`config.mk`:
```
export PLATFORM = ihp-sg13g2
export DESIGN_NAME = pipeline_stall_controller
export DESIGN_NICKNAME = d
export VERILOG_FILES = /design/src/rtl/rv32i_types.sv /design/src/rtl/load_use_detector.sv /design/src/rtl/pipeline_stall_controller.sv
export SDC_FILE = /design/constraint.sdc
export NUM_CORES = 1
export LEC_CHECK = 0
export BUFFER_PORTS_ARGS = -buffer_cell sg13g2_buf_2
export CORE_UTILIZATION = 60
export DETAILED_ROUTE_END_ITERATION = 12
export GPL_ROUTABILITY_DRIVEN = 1
export PLACE_DENSITY = 0.92
export SLEW_MARGIN = 20
export SYNTH_ARGS = -nofsm -noshare
export SYNTH_HDL_FRONTEND = slang
export SYNTH_SLANG_ARGS = --single-unit
```
`constraint.sdc`:
```
create_clock -name clk -period 3.6 [get_ports clk]
set_input_delay 0.36 -clock clk [delete_from_list [all_inputs] [get_ports clk]]
set_output_delay 0.36 -clock clk [all_outputs]
set_load 0.01 [all_outputs]
```
`src/rtl/rv32i_types.sv`:
```
// Shared RV32I pipeline types: register index, stall-controller state and
// the bundle of per-stage load/flush controls with its canonical encodings.
package rv32i_types;

  // Architectural register index (x0..x31).
  typedef logic [4:0] rv32i_reg;

  // Stall controller state, reported for debug and tracked per cycle.
  typedef enum logic [1:0] {
    RUN     = 2'd0,
    DSTALL  = 2'd1,
    ISTALL  = 2'd2,
    BR_WAIT = 2'd3
  } pipe_ctrl_state_t;

  // Per-stage pipeline register controls. A flush bit only has effect
  // when the matching load bit is also set (the register loads a NOP).
  typedef struct packed {
    logic load_pc;
    logic load_ifid;
    logic load_idex;
    logic load_exmem;
    logic load_memwb;
    logic flush_ifid;
    logic flush_idex;
    logic flush_exmem;
  } pipe_ctrl_t;

  // Everything held, nothing squashed (reset and D-side freeze).
  localparam pipe_ctrl_t CTRL_FREEZE = '{
    load_pc: 1'b0, load_ifid: 1'b0, load_idex: 1'b0, load_exmem: 1'b0,
    load_memwb: 1'b0, flush_ifid: 1'b0, flush_idex: 1'b0, flush_exmem: 1'b0
  };

  // Branch held in EX while the I-side refetch is outstanding: a bubble
  // goes into EX/MEM so the branch is not committed twice.
  localparam pipe_ctrl_t CTRL_BR_HOLD = '{
    load_pc: 1'b0, load_ifid: 1'b0, load_idex: 1'b0, load_exmem: 1'b1,
    load_memwb: 1'b1, flush_ifid: 1'b0, flush_idex: 1'b0, flush_exmem: 1'b1
  };

  // Redirect: everything advances, the two wrong-path slots are squashed.
  localparam pipe_ctrl_t CTRL_REDIRECT = '{
    load_pc: 1'b1, load_ifid: 1'b1, load_idex: 1'b1, load_exmem: 1'b1,
    load_memwb: 1'b1, flush_ifid: 1'b1, flush_idex: 1'b1, flush_exmem: 1'b0
  };

  // Front end held, a bubble is injected into EX, the back end drains.
  // Shared by the I-miss stall and the load-use stall.
  localparam pipe_ctrl_t CTRL_FRONT_HOLD = '{
    load_pc: 1'b0, load_ifid: 1'b0, load_idex: 1'b1, load_exmem: 1'b1,
    load_memwb: 1'b1, flush_ifid: 1'b0, flush_idex: 1'b1, flush_exmem: 1'b0
  };

  // Normal flow.
  localparam pipe_ctrl_t CTRL_RUN = '{
    load_pc: 1'b1, load_ifid: 1'b1, load_idex: 1'b1, load_exmem: 1'b1,
    load_memwb: 1'b1, flush_ifid: 1'b0, flush_idex: 1'b0, flush_exmem: 1'b0
  };

  // True when a source register matches a nonzero destination.
  function automatic logic reg_hit(input rv32i_reg src, input logic use_src,
                                   input rv32i_reg dst);
    return use_src && (src == dst) && (dst != 5'd0);
  endfunction

endpackage

```
`src/rtl/load_use_detector.sv`:
```
// Combinational load-use hazard detection: the instruction in ID reads a
// register that the load currently in EX has not yet produced.
module load_use_detector
  import rv32i_types::*;
(
  input  rv32i_reg i_ifid_rs1,
  input  rv32i_reg i_ifid_rs2,
  input  logic     i_ifid_use_rs1,
  input  logic     i_ifid_use_rs2,
  input  rv32i_reg i_idex_rd,
  input  logic     i_idex_mem_read,
  output logic     o_load_use
);

  logic w_hit_rs1;
  logic w_hit_rs2;

  // x0 never creates a dependency, so a load targeting x0 never stalls.
  always_comb begin
    w_hit_rs1  = reg_hit(i_ifid_rs1, i_ifid_use_rs1, i_idex_rd);
    w_hit_rs2  = reg_hit(i_ifid_rs2, i_ifid_use_rs2, i_idex_rd);
    o_load_use = i_idex_mem_read && (w_hit_rs1 || w_hit_rs2);
  end

endmodule

```
`src/rtl/pipeline_stall_controller.sv`:
```
// Stall / bubble / flush control for the 5-stage RV32I pipeline, plus
// stall and flush performance counters and a sticky stall watchdog.
module pipeline_stall_controller
  import rv32i_types::*;
#(
  parameter int CNT_W   = 32,
  parameter int TIMEOUT = 1024,
  parameter int TO_W    = 11
) (
  input  logic             clk,
  input  logic             rst,
  input  rv32i_reg         IFID_rs1,
  input  rv32i_reg         IFID_rs2,
  input  logic             IFID_use_rs1,
  input  logic             IFID_use_rs2,
  input  rv32i_reg         IDEX_rd,
  input  logic             IDEX_mem_read,
  input  logic             br_taken,
  input  logic             icache_read,
  input  logic             icache_resp,
  input  logic             dcache_read,
  input  logic             dcache_write,
  input  logic             dcache_resp,
  output logic             load_pc,
  output logic             load_ifid,
  output logic             load_idex,
  output logic             load_exmem,
  output logic             load_memwb,
  output logic             flush_ifid,
  output logic             flush_idex,
  output logic             flush_exmem,
  output pipe_ctrl_state_t state,
  output logic [CNT_W-1:0] stall_cnt,
  output logic [CNT_W-1:0] flush_cnt,
  output logic             stall_timeout
);

  localparam logic [TO_W-1:0] TIMEOUT_LIM = TO_W'(TIMEOUT);

  logic             w_dmem_busy;
  logic             w_imem_busy;
  logic             w_load_use;
  pipe_ctrl_t       w_ctrl;
  pipe_ctrl_state_t w_state_next;
  pipe_ctrl_state_t r_state;
  logic [CNT_W-1:0] r_stall_cnt;
  logic [CNT_W-1:0] r_flush_cnt;
  logic [TO_W-1:0]  r_consec;
  logic [TO_W-1:0]  w_consec_next;
  logic             r_timeout;

  load_use_detector u_load_use (
    .i_ifid_rs1      (IFID_rs1),
    .i_ifid_rs2      (IFID_rs2),
    .i_ifid_use_rs1  (IFID_use_rs1),
    .i_ifid_use_rs2  (IFID_use_rs2),
    .i_idex_rd       (IDEX_rd),
    .i_idex_mem_read (IDEX_mem_read),
    .o_load_use      (w_load_use)
  );

  // Outstanding memory accesses; a response in the same cycle releases.
  always_comb begin
    w_dmem_busy = (dcache_read || dcache_write) && !dcache_resp;
    w_imem_busy = icache_read && !icache_resp;
  end

  // Hazard priority encoder. The controls depend only on the current
  // inputs: a branch held in EX keeps br_taken asserted, so BR_WAIT and
  // DSTALL re-evaluate naturally each cycle without extra state.
  always_comb begin
    w_ctrl       = CTRL_RUN;
    w_state_next = RUN;
    if (rst) begin
      w_ctrl       = CTRL_FREEZE;
      w_state_next = RUN;
    end else if (w_dmem_busy) begin
      w_ctrl       = CTRL_FREEZE;
      w_state_next = DSTALL;
    end else if (br_taken && w_imem_busy) begin
      w_ctrl       = CTRL_BR_HOLD;
      w_state_next = BR_WAIT;
    end else if (br_taken) begin
      // Outranks load-use: the dependent ID instruction is squashed anyway.
      w_ctrl       = CTRL_REDIRECT;
      w_state_next = RUN;
    end else if (w_imem_busy) begin
      w_ctrl       = CTRL_FRONT_HOLD;
      w_state_next = ISTALL;
    end else if (w_load_use) begin
      // The injected bubble clears the hazard next cycle: one stall only.
      w_ctrl       = CTRL_FRONT_HOLD;
      w_state_next = RUN;
    end
  end

  // Controller state register.
  always_ff @(posedge clk) begin
    if (rst) begin
      r_state <= RUN;
    end else begin
      r_state <= w_state_next;
    end
  end

  // Consecutive-stall count, saturating at the watchdog limit.
  always_comb begin
    w_consec_next = '0;
    if (!w_ctrl.load_pc) begin
      if (r_consec >= TIMEOUT_LIM) begin
        w_consec_next = TIMEOUT_LIM;
      end else begin
        w_consec_next = r_consec + TO_W'(1);
      end
    end
  end

  // Performance counters (free-running, wrap) and the sticky watchdog.
  // The flag sets on the same edge the count reaches the limit.
  always_ff @(posedge clk) begin
    if (rst) begin
      r_stall_cnt <= '0;
      r_flush_cnt <= '0;
      r_consec    <= '0;
      r_timeout   <= 1'b0;
    end else begin
      if (!w_ctrl.load_pc) begin
        r_stall_cnt <= r_stall_cnt + CNT_W'(1);
      end
      if (w_ctrl.flush_ifid) begin
        r_flush_cnt <= r_flush_cnt + CNT_W'(1);
      end
      r_consec <= w_consec_next;
      if (w_consec_next >= TIMEOUT_LIM) begin
        r_timeout <= 1'b1;
      end
    end
  end

  // Output mapping.
  always_comb begin
    load_pc       = w_ctrl.load_pc;
    load_ifid     = w_ctrl.load_ifid;
    load_idex     = w_ctrl.load_idex;
    load_exmem    = w_ctrl.load_exmem;
    load_memwb    = w_ctrl.load_memwb;
    flush_ifid    = w_ctrl.flush_ifid;
    flush_idex    = w_ctrl.flush_idex;
    flush_exmem   = w_ctrl.flush_exmem;
    state         = r_state;
    stall_cnt     = r_stall_cnt;
    flush_cnt     = r_flush_cnt;
    stall_timeout = r_timeout;
  end

endmodule

```
After elaboration in Yosys (flattened, before gate mapping)
Index checks and enable logic that the tools add are counted.
W data, S select, Z words.

cells by class
  add/sub/neg operators = 3
  $lt $le $gt $ge = 2
  eq/ne operators = 2
  muxes and demuxes = 12
  reductions and logical operators = 14

operators with widths
  cell                     count
  $add A32 B1 Y32 const B  2
  $mux W8                  6
  $ge A11 B11 Y1 const B   2
  $mux W11                 2
  $add A11 B1 Y11 const B  1
  $eq A5 B5 Y1             2
  $logic_and A1 B1 Y1      8
  $mux W2                  3
  $reduce_bool A5 Y1       1
  $logic_not A1 Y1         2
  $logic_or A1 B1 Y1       2
  $reduce_or A2 Y1         1
  $mux W1                  1

storage, ports and cells
  register bits after elaboration = 78
  input bits = 26
  output and inout port bits = 75
  logic and storage cells = 39

Depth between registers and ports, before layout
Gate-level depths: netlist of the first run.

  depth in word-level cells = 13
  mapped depth = 11
  gate-level depth less buffers = 8

Hierarchy
From an unflattened synthesis of the first run, not the netlist that was laid out.

second synthesis, totals
  cells, all modules = 456
  area, all modules = 7616.8 um^2

by module, submodules not included
  module                     times used  cells each  area an instance (um^2)
  pipeline_stall_controller  1           439         7375.5
  load_use_detector          1           17          241.3

Worst setup path after synthesis of the first run
No wires, ideal clock.

  path type = input-to-reg
  start = input dcache_read
  end = register r_stall_cnt[15] (netlist: stall_cnt[15])
  library setup time = 128 ps
  arrival time = 1404 ps
  path slack = 2067 ps
  stages on the path = 9
  buffers on the path = 3
  path through = or2_1 buf_4 a221oi_1 or4_1 o21ai_1 buf_8 buf_8 a21o_1 a21oi_2

between the ends
  cells in the longest elaborated chain, start to end = 4

ends and longest elaborated chain
  what                  RTL line                          source
  from (decl)           pipeline_stall_controller.sv:21   input logic dcache_read,
  $logic_or A1 B1 Y1    pipeline_stall_controller.sv:64   w_dmem_busy = (dcache_read || dcache_write) && !dcache_resp;
  $logic_and A1 B1 Y1   pipeline_stall_controller.sv:64
  $mux W8               pipeline_stall_controller.sv:77   end else if (w_dmem_busy) begin
  $mux W8               pipeline_stall_controller.sv:74   if (rst) begin
  to (signal assigned)  pipeline_stall_controller.sv:128  r_stall_cnt <= r_stall_cnt + CNT_W'(1);
  to (decl)             pipeline_stall_controller.sv:46   logic [CNT_W-1:0] r_stall_cnt;

Every way passes these cells.
A chain may end at the register's enable or synchronous reset.

Worst setup path in the final report of the first run
  start = register r_stall_cnt[1] (netlist: stall_cnt[1])
  end = register r_stall_cnt[25] (netlist: stall_cnt[25])

between the ends
  cells in the longest elaborated chain, start to end = 1

ends and longest elaborated chain
  what             RTL line
  $add A32 B1 Y32  pipeline_stall_controller.sv:128

Every way passes these cells.

==> results.toml, run 1 <==
[status]
result_of_the_run = "finished, violations left"
failed_checks = "fanout limit"

[placed_design]
place_congestion = 0.601
placed_area_um2 = 9170
port-buffer-count = 100
post_dp_hpwl_mm = 11.6

[sta]
totalNegativeSetupSlack_ns = 0
finalCritPeriodShare_pct = 50.6
period_needed_ns = 1.82
max_freq_ghz = 0.549
rsz0062_at_grt = "no"
setup_viol_count_final = 0
relSlewSlack_pct = 85.3
pin_slew_with_the_least_headroom_to_its_limit_ns = 0.369
finClkSkew_ns = 0.00361
fanout_violations = 1
drv_slew = 0
final_hold_fails = 0

[global_routing]
grt_max_degree = 17
global_route.overflow_total = 0
grt.total_usage_pct = 9.11
grt_pass1_wl_mm = 23.6
grt_pass1_vias = 3754
grt_antenna_before_repair = 0

[floorplanning]
initial_utilization_pct = 63.0
well_tap_count = 0
fp.coreArea_um2 = 12500
dieArea_um2 = 22400
die_height_um = 150
count_of_boundary_i_o_pins = 101
core.rowCount = 29
die_width_um = 150

[worst_hold_path]
hold_class = "in -> reg"
hold_path.startpoint = "rst"
worstHoldEndpoint = "stall_timeout$_SDFFE_PP0P_"
hold_path_depth = 2

[cts]
clock-root-buffer = "buf_4"
cts.reportedPaths.clkPinSlew_ns = 0.03
cts_made_buffers = 17
clock_latency_ns = 0.33
cts.sink_count = 78
holdBufCountCts = 0
post-cts-setup-buffers = 0
htree_levels = 4
postCtsResizedCells = 0
cts_max_path_buffers = 2
tritoncts = "built"

[logic_synthesis]
synthCells = 476
yosysMostFrequentCell = "dfrbpq_1"
synth-warning-count = 1
synthMuxAreaShare_pct = 0.460
synth_top_area_cell = "dfrbpq_1"
mappedNetlistArea_um2 = 7890
synth_simple_gate_area_share_pct = 24.4
synth.distinct_cells = 34
synth_top_cells_by_area = "dfrbpq_1 (48%), xor2_1 (7.7%), nand3_1 (5.5%), nor2_1 (5.4%), a21o_1 (4.3%)"
synth_compound_area_share_pct = 10.0
syn_area_per_cell_um2 = 16.6
largest_family_of_logic_cells_by_synthesized_area = "simple AND/OR/NAND/NOR gates"
yosysTopAreaCellShare_pct = 48.4
synth-xor-area-share_pct = 9.56
synth-seq-cells = 78
synthFlopType = "dfrbpq_1"
sequential_area_share_after_synthesis_pct = 48.4
leading_cell_types_by_count_after_synthesis = "dfrbpq_1 (78), nor2_1 (59), nand3_1 (48)"

[critical_path]
worst-endpoint-required_ns = 3.80
cp_max_fo = 8
critPathLaunchType = "flip-flop"
crit_path_cell_trace = "and3_2, nand2_1, or4_1, o21ai_1, buf_1, buf_1, nand3_1, a21oi_1"
critical_path_arrival_ns = 2.02
worstSetupEndpointType = "flip-flop"
regToRegStartpoint = "stall_cnt[1]$_SDFFE_PP0N_"
register_to_register_path_setup_slack_ns = 1.78
critical_path_s_most_frequent_cell = "buf_1"
path_class = "reg -> reg"
r2r_end = "stall_cnt[25]$_SDFFE_PP0N_"
reg2regPathDepth = 8
slowest_delay_ns = 0.31
cp_slowest_cell = "o21ai_1"

[layout]
area.growth.synth_to_final_pct = 21.3
antenna_cells = 0
fin_area_um2 = 9570
layout-drive-gt1-share_pct = 20.0
multi_input_area_um2 = 3510
final.fill_count = 536
final-seq-area_um2 = 3820
number_of_nets_in_the_finished_design = 692

[routing]
post_route_antenna_net_violation_count = 0
routed-via-count = 3644
via_per_instance_ratio = 5.47
routed_wirelength_mm = 14.6
detailed_route_wire_length_per_cell_um = 21.9
drtIter0Drc = 255
drt_drc_violations_left = 0
firstDrtPassIters = 4

[run]
timing.max_cap.violations = 0

[power_and_ir_drop]
peakVddDrop_v = 0.00177
power_per_cell_area_nw_per_um2 = 189
leakagePower_nw = 241
## report_power, final
part | switching [W] | internal, W
logic | 0.0000428 | 0.0000268
registers | 0.00000466 | 0.00118
clock network | 0.000219 | 0.000336
## placed cells by master (no fill, tap or decap), types with 8 or more instances in the layout
master / instances
nor3_1: 8
buf_2: 100
buf_1: 25
nand4_1: 17
a21oi_2: 10
xnor2_1: 10
dfrbpq_1: 78
nor2_1: 59
inv_1: 35
nand3_1: 48
a21oi_1: 21
o21ai_1: 8
xor2_1: 42
and4_1: 11
and2_1: 16
a21o_1: 27
tiehi: 78
buf_8: 16
nand2_1: 18
## cells by family after synthesis
family	after synthesis
and+or+nand+nor	209
DFF	78
AOI/OAI and AO/OA	69
buffers and inverters	65
xor gates and xnor gates	52
muxes	2
other	1
## worst max-delay path: cells and delay by family, from the launching register on
family	cells	cell delay, ns
AND/OR/NAND/NOR	4	0.63
flip-flops	1	0.24
AO/OA/AOI/OAI	2	0.40
buffers and inverters	2	0.41
## sequential cells by signal, summed over array words and instances (netlist names)
signal and flops:
state 2, flush_cnt 32, r_consec 11, stall_timeout 1, stall_cnt 32
## area by class of cell
class | instances | area share [%]
clock inverters | 2 | 0.114
flip-flops and latches | 78 | 39.9
repair buffers | 125 | 11.4
clock buffers | 17 | 4.09
tie cells | 78 | 5.91
inverters | 34 | 1.95
multi-input cells | 332 | 36.6
## metal layers
layer	routed length, µm	vias up	GRT usage, %	part of all wire, %
Metal5	0	-	0	0
Metal4	335	0	0	2.3
Metal3	5870	84	12.8	40
Metal2	8350	1589	25.1	57
Metal1	-	1971	-	-
## through the flow
stage / hold WS, ns / setup WS [ns] / util [%] / std cells / total power, W
floorplan: 0.281 / 2.07 / - / 553 / 0.00124
global placement: 0.278 / 1.59 / 73.2 / 647 / 0.00126
detailed placement: 0.291 / 1.53 / 73.2 / 647 / 0.00126
CTS: 0.171 / 1.77 / 76.4 / 666 / 0.00182
global route: 0.160 / 1.59 / 76.4 / 666 / 0.00186
finish: 0.183 / 1.78 / 76.4 / 666 / 0.00181
## worst max-delay path by stage
stage                              startpoint  cells past startpoint                          to
finish              stall_cnt[1]$_SDFFE_PP0N_                      8  stall_cnt[25]$_SDFFE_PP0N_
global route        stall_cnt[1]$_SDFFE_PP0N_                      8  stall_cnt[19]$_SDFFE_PP0N_
CTS                 stall_cnt[1]$_SDFFE_PP0N_                      8  stall_cnt[25]$_SDFFE_PP0N_
detailed placement                        rst                     11  flush_cnt[14]$_SDFFE_PP0P_
global placement                          rst                     11  flush_cnt[14]$_SDFFE_PP0P_
floorplan                         dcache_read                      9  stall_cnt[15]$_SDFFE_PP0N_
Power figures use the tool's default switching activity.
==> run 2: changes to the inputs <==
Settings changed: ABC_AREA set to 1, CORE_UTILIZATION 60 to 49, PLACE_DENSITY 0.92 to 0.82.
Clock period 3.6 ns to 1.65 ns, I/O delays scaled along.
==> run 2 against run 1 <==
Net effect:
- the run ends with fanout limit, setup timing unresolved
- highest routed layer is now Metal5
- die area increased by 8.5%
- sequential cell count unchanged
- combinational power increased to 2.5 times the previous value
- maximum frequency increased by 9.4%
- critical endpoint is now stall_cnt[30]$_SDFFE_PP0N_
- critical path depth increased by 3
- wire length increased by 3.7%
- clock skew increased by 0.0019 ns
- via count increased by 5.6%
- non-clock buffer count increased by 69
- synthesized cell count increased by 2.9%
- utilization decreased by 6.9 points
==> results.toml, run 2 <==
[status]
result_of_the_run = "finished, violations left"
failed_checks = "fanout limit, setup timing"

[cts]
htree_levels = 4
tritoncts = "built"
clock-root-buffer = "buf_4"
holdBufCountCts = 0
cts.reportedPaths.clkPinSlew_ns = 0.03
cts.sink_count = 78
cts_max_path_buffers = 2
clock_latency_ns = 0.33
cts_made_buffers = 17

[logic_synthesis]
mappedNetlistArea_um2 = 7170
synth-warning-count = 1
yosysMostFrequentCell = "nor2_1"
synth_top_cells_by_area = "dfrbpq_1 (53%), nor2_1 (9.0%), nor3_1 (8.0%), inv_1 (6.0%), nand2_1 (6.0%)"
synthCells = 490
sequential_area_share_after_synthesis_pct = 53.3
syn_area_per_cell_um2 = 14.6
synth_top_area_cell = "dfrbpq_1"
synth-seq-cells = 78
yosysTopAreaCellShare_pct = 53.3
synth.distinct_cells = 26
leading_cell_types_by_count_after_synthesis = "nor2_1 (89), inv_1 (79), dfrbpq_1 (78)"
synthFlopType = "dfrbpq_1"

[sta]
rsz0062_at_grt = "yes"
fanout_violations = 1
finClkSkew_ns = 0.00556
drv_slew = 0
setup_viol_count_final = 3
totalNegativeSetupSlack_ns = -0.0313
max_freq_ghz = 0.600
period_needed_ns = 1.67
setup_ws_ns = -0.0164
final_hold_fails = 0
pin_slew_with_the_least_headroom_to_its_limit_ns = 0.202
finalCritPeriodShare_pct = 101
relSlewSlack_pct = 92.0

[critical_path]
worst-endpoint-required_ns = 1.86
cp_slowest_cell = "dfrbpq_1"
regToRegStartpoint = "stall_cnt[4]$_SDFFE_PP0N_"
cp_max_fo = 6
critical_path_arrival_ns = 1.87
worst_path_top_cell_family_by_delay = "simple AND/OR/NAND/NOR gates"
cp_num_buf_inv = 2
critical_path_s_most_frequent_cell = "nor3_2"
worstSetupEndpointType = "flip-flop"
crit_cells = 11
crit_path_cell_trace = "inv_2, nor3_2, nand3_1, nor3_2, nand4_1, nor3_2, nand4_1, buf_2, nor3_2, a21oi_1, nor2_1"
r2r_end = "stall_cnt[30]$_SDFFE_PP0N_"
critPathLaunchType = "flip-flop"
path_class = "reg -> reg"
reg2regPathDepth = 11
register_to_register_path_setup_slack_ns = -0.02
slowest_delay_ns = 0.20

[floorplanning]
die_width_um = 156
core.rowCount = 31
die_height_um = 156
initial_utilization_pct = 50.8
well_tap_count = 0
count_of_boundary_i_o_pins = 101
fp.coreArea_um2 = 14100
dieArea_um2 = 24300

[routing]
metal3WireLength_mm = 6.04
routed_wirelength_mm = 15.1
detail_route.wirelength.metal2_mm = 8.47
detailed_route_wire_length_per_cell_um = 19.6
maxUsedRoutingLayer = "Metal5"
via_per_instance_ratio = 5.00
routed-via-count = 3847
drtIter0Drc = 210
firstDrtPassIters = 4
drt_drc_violations_left = 0
metal4_length_um = 580
post_route_antenna_net_violation_count = 0

[placed_design]
post_dp_hpwl_mm = 12.1
port-buffer-count = 100
place_congestion = 0.571
place_worst_setup_slack_ns = -0.116

[worst_hold_path]
hold_class = "in -> reg"
hold_path_depth = 4
hold_path.startpoint = "icache_read"
worstHoldEndpoint = "state[1]$_SDFF_PP0_"

[global_routing]
grt.total_usage_pct = 8.21
grt_pass1_wl_mm = 23.2
grt_pass1_vias = 3809
global_route.overflow_total = 0
grt_max_degree = 17
grt_antenna_before_repair = 0

[power_and_ir_drop]
p_int_w = 0.00338
power_switching_w = 0.000595
leakagePower_nw = 314
sw_share_pct = 15.0
p_clk_share_pct = 30.6
peakVddDrop_v = 0.00671
power.sequential.fraction_pct = 65.0
power_per_cell_area_nw_per_um2 = 405
p_comb_share_pct = 4.4

[layout]
antenna_cells = 0
number_of_nets_in_the_finished_design = 795
mostFrequentLayoutCell = "buf_2"
final.fill_count = 718
layout-drive-gt1-share_pct = 23.5
area.growth.synth_to_final_pct = 36.9
final_cell_mix = "buf_2 (104), buf_1 (89), nor2_1 (85)"

[run]
timing.max_cap.violations = 0
==> run 2: cell count changes after synthesis, sizes merged, moves of 20 or more <==
cell	change
nor2	+37
nor3	+61
buf	-20
xor2	-39
a21o	-26
nand3	-37
inv	+45
nand2	+46
==> run 2: power by group through the flow <==
stage / clock [W] / combinational (W) / sequential, W
2_1_floorplan: 0 / 0.0000877 / 0.00261
3_3_place_gp: 0 / 0.000164 / 0.00261
3_5_place_dp: 0 / 0.000169 / 0.00261
4_1_cts: 0.00124 / 0.000170 / 0.00258
5_1_grt: 0.00131 / 0.000200 / 0.00258
6_report: 0.00121 / 0.000176 / 0.00258
==> run 2: worst max-delay path by stage <==
stage / to / startpoint
after global routing: stall_cnt[30]$_SDFFE_PP0N_ / stall_cnt[4]$_SDFFE_PP0N_
after detailed placement: stall_cnt[28]$_SDFFE_PP0N_ / IDEX_rd[1]
after CTS: stall_cnt[28]$_SDFFE_PP0N_ / stall_cnt[0]$_SDFFE_PP0N_
final: stall_cnt[30]$_SDFFE_PP0N_ / stall_cnt[4]$_SDFFE_PP0N_
after global placement: stall_cnt[8]$_SDFFE_PP0N_ / IDEX_rd[3]
after floorplan: flush_cnt[24]$_SDFFE_PP0P_ / icache_resp
==> run 2: final cells by class <==
type | count | area, µm² | area share (%)
Clock buffer | 17 | 392 | 3.99
Clock inverter | 2 | 10.9 | 0.111
Inverter | 79 | 435 | 4.44
Multi-Input combinational cell | 321 | 2960 | 30.2
Sequential cell | 78 | 3830 | 39.1
Tie cell | 78 | 566 | 5.77
Timing Repair Buffer | 194 | 1610 | 16.4
==> run 2: tightest hold or removal path, stage by stage <==
cell,delay (ns)
buf_2,0.06
nand2b_2,0.04
buf_1,0.09
nor3_1,0.05
==> run 2: repair_timing <==
| action | in CTS | in global routing |
|---|---|---|
| setup buffers | 4 | 15 |
| gates resized for setup | 7 | 34 |
| setup endpoints to repair | 8 | 24 |
| pin swaps | 8 | 24 |
==> run 2: metal layers <==
metal / vias up / GRT usage [%]
Metal1: 2095 / -
Metal2: 1632 / 21.3
Metal3: 118 / 12.5
Metal4: 2 / 0.0752
Metal5: - / 0
==> run 2: per-stage QoR <==
step                      total power, W  cell area (µm²)  utilization (%)  instances  hold slack, ns
after floorplan                  0.00270             7720                -        567           0.246
after global placement           0.00277             9100             64.5        732           0.255
after detailed placement         0.00278             9100             64.5        732           0.268
after CTS                        0.00398             9560             67.7        755           0.105
after global routing             0.00409             9810             69.5        769           0.114
final                            0.00397             9810             69.5        769           0.118
==> run 2: kinds of logic (layout without fill, tap and decap cells) <==
group           count (synthesis)  after routing  share of synthesized area (%)
compound gates                 23             23                           2.96
xor+xnor                        9              9                           1.82
buf+inv                        90            292                           7.14
flops                          78             78                           53.3
other cells                     1             78                          0.101
simple gates                  289            289                           34.6
==> run 3: changes to the inputs <==
Settings changed: CORE_UTILIZATION 49 to 40, PLACE_DENSITY 0.82 to 0.69.
==> run 3 against run 2 <==
Net effect:
- the flow finishes with violations (fanout limit)
- clock power about the same
- combinational power is essentially flat
- maximum frequency up 6.9%
- design area increased by 0.61%
- sequential power barely moved
- sequential share of layout area shrank 0.24 points
- critical path type unchanged
- largest power group unchanged
- highest routed layer is now Metal4
==> results.toml, run 3 (synthesis gave the netlist of run 2 again) <==
[critical_path]
path_class = "reg -> reg"
crit_path_start = "stall_cnt[3]$_SDFFE_PP0N_"
reg2regPathDepth = 12
cp_slowest_cell = "dfrbpq_2"
register_to_register_path_setup_slack_ns = 0.09
regToRegStartpoint = "stall_cnt[3]$_SDFFE_PP0N_"
slowest_delay_ns = 0.21
critPathLaunchType = "flip-flop"
r2r_end = "stall_cnt[28]$_SDFFE_PP0N_"
worstSetupEndpointType = "flip-flop"
worst-endpoint-required_ns = 1.86
critical_path_arrival_ns = 1.77
cp_max_fo = 6
crit_path_cell_trace = "inv_4, nor3_2, nand3_1, nor3_2, nand4_1, buf_2, nor3_2, nand4_1, buf_4, nor3_2, a21oi_1, nor2_1"
critical_path_s_most_frequent_cell = "nor3_2"

[run]
timing.max_cap.violations = 0

[power_and_ir_drop]
sw_share_pct = 15.2
power_per_cell_area_nw_per_um2 = 403
power.sequential.fraction_pct = 64.8
power_switching_w = 0.000603
p_comb_share_pct = 4.4
p_clk_share_pct = 30.8
peakVddDrop_v = 0.00444
p_int_w = 0.00338
leakagePower_nw = 529

[cts]
cts.reportedPaths.clkPinSlew_ns = 0.03
htree_levels = 4
cts_max_path_buffers = 2
cts_made_buffers = 17
clock-root-buffer = "buf_4"
cts.sink_count = 78
holdBufCountCts = 0
tritoncts = "built"
clock_latency_ns = 0.34

[floorplanning]
fp.coreArea_um2 = 17700
well_tap_count = 0
core.rowCount = 35
initial_utilization_pct = 40.6
die_width_um = 169
dieArea_um2 = 28500
die_height_um = 169
count_of_boundary_i_o_pins = 101

[sta]
setup_viol_count_final = 0
fanout_violations = 1
period_needed_ns = 1.56
drv_slew = 0
finClkSkew_ns = 0.00855
rsz0062_at_grt = "yes"
setup_ws_ns = 0.0908
relSlewSlack_pct = 92.0
pin_slew_with_the_least_headroom_to_its_limit_ns = 0.199
final_hold_fails = 0
max_freq_ghz = 0.641
finalCritPeriodShare_pct = 94.5

[worst_hold_path]
hold_path.startpoint = "icache_read"
hold_class = "in -> reg"
worstHoldEndpoint = "state[1]$_SDFF_PP0_"
hold_path_depth = 4

[layout]
area.growth.synth_to_final_pct = 37.8
final.fill_count = 1019
mostFrequentLayoutCell = "buf_2"
antenna_cells = 0
fin_area_um2 = 9870
layout-drive-gt1-share_pct = 23.1
final_cell_mix = "buf_2 (105), buf_1 (97), nor2_1 (84)"
number_of_nets_in_the_finished_design = 805

[routing]
metal3WireLength_mm = 6.20
firstDrtPassIters = 4
routed-via-count = 3746
via_per_instance_ratio = 4.81
detailed_route_wire_length_per_cell_um = 18.3
drtIter0Drc = 181
routed_wirelength_mm = 14.2
post_route_antenna_net_violation_count = 0
maxUsedRoutingLayer = "Metal4"
drt_drc_violations_left = 0
metal4_length_um = 98
detail_route.wirelength.metal2_mm = 7.95

[status]
result_of_the_run = "finished, violations left"
failed_checks = "fanout limit"

[global_routing]
global_route.overflow_total = 0
grt.total_usage_pct = 6.95
grt_pass1_vias = 3835
grt_pass1_wl_mm = 22.9
grt_antenna_before_repair = 0
grt_max_degree = 17

[placed_design]
port-buffer-count = 100
place_worst_setup_slack_ns = -0.0680
post_dp_hpwl_mm = 11.5
place_congestion = 0.560
placed_area_um2 = 9120
==> run 3: changes by cell type in the layout (fill, tap and decap cells not counted), sizes merged <==
cell / before / now
buf: 211 / 221
==> run 3: cell type report <==
cell class / instances / area [µm²] / share of cell area (%)
multi-input combinational: 321 / 2940 / 29.7
inverter: 79 / 441 / 4.47
tie: 78 / 566 / 5.73
clock buffer: 17 / 392 / 3.97
timing repair buffer: 204 / 1690 / 17.2
clock inverter: 2 / 10.9 / 0.110
sequential: 78 / 3830 / 38.8
==> run 3: per-layer routing <==
metal / GRT usage [%] / vias up
Metal1: - / 2109
Metal2: 17.3 / 1610
Metal3: 11.2 / 27
Metal4: 0 / 0
Metal5: 0 / -
==> run 3: through the flow <==
stage / cells / total power, W / hold slack [ns] / utilization, % / TNS, ns
finish: 779 / 0.00398 / 0.110 / 55.9 / 0
global route: 779 / 0.00411 / 0.102 / 55.9 / -0.212
CTS: 769 / 0.00400 / 0.0947 / 54.8 / 0
detailed placement: 733 / 0.00277 / 0.258 / 51.6 / -0.454
global placement: 733 / 0.00277 / 0.256 / 51.6 / -0.0264
floorplan: 567 / 0.00270 / 0.246 / - / 0
==> run 3: how the worst max path moves through the flow <==
| stage | to | slack [ns] |
|---|---|---|
| after global placement | stall_cnt[8]$_SDFFE_PP0N_ | -0.02 |
| after CTS | flush_cnt[30]$_SDFFE_PP0P_ | 0.0009 |
| after detailed placement | flush_cnt[23]$_SDFFE_PP0P_ | -0.07 |
| after global routing | flush_cnt[24]$_SDFFE_PP0P_ | -0.04 |
| after floorplan | flush_cnt[24]$_SDFFE_PP0P_ | 0.03 |
| final | stall_cnt[28]$_SDFFE_PP0N_ | 0.09 |
==> run 3: power groups by stage <==
| stage | logic (W) | registers, W | clock network [W] |
|---|---|---|---|
| 4_1_cts | 0.000170 | 0.00258 | 0.00126 |
| 3_5_place_dp | 0.000169 | 0.00261 | 0 |
| 3_3_place_gp | 0.000167 | 0.00261 | 0 |
| 5_1_grt | 0.000199 | 0.00258 | 0.00133 |
| 6_report | 0.000176 | 0.00258 | 0.00122 |
| 2_1_floorplan | 0.0000877 | 0.00261 | 0 |
==> run 3: worst max-delay path: cells and delay by family, from the launching register on <==
family,cells,cell delay (ns)
buf+inv,3,0.26
flops,1,0.21
simple gates,8,0.87
compound gates,1,0.11
==> run 3: timing repair <==
action	in CTS	in global routing
gates resized for setup	7	32
pin swaps	6	21
setup endpoints to repair	3	24
setup buffers	17	14
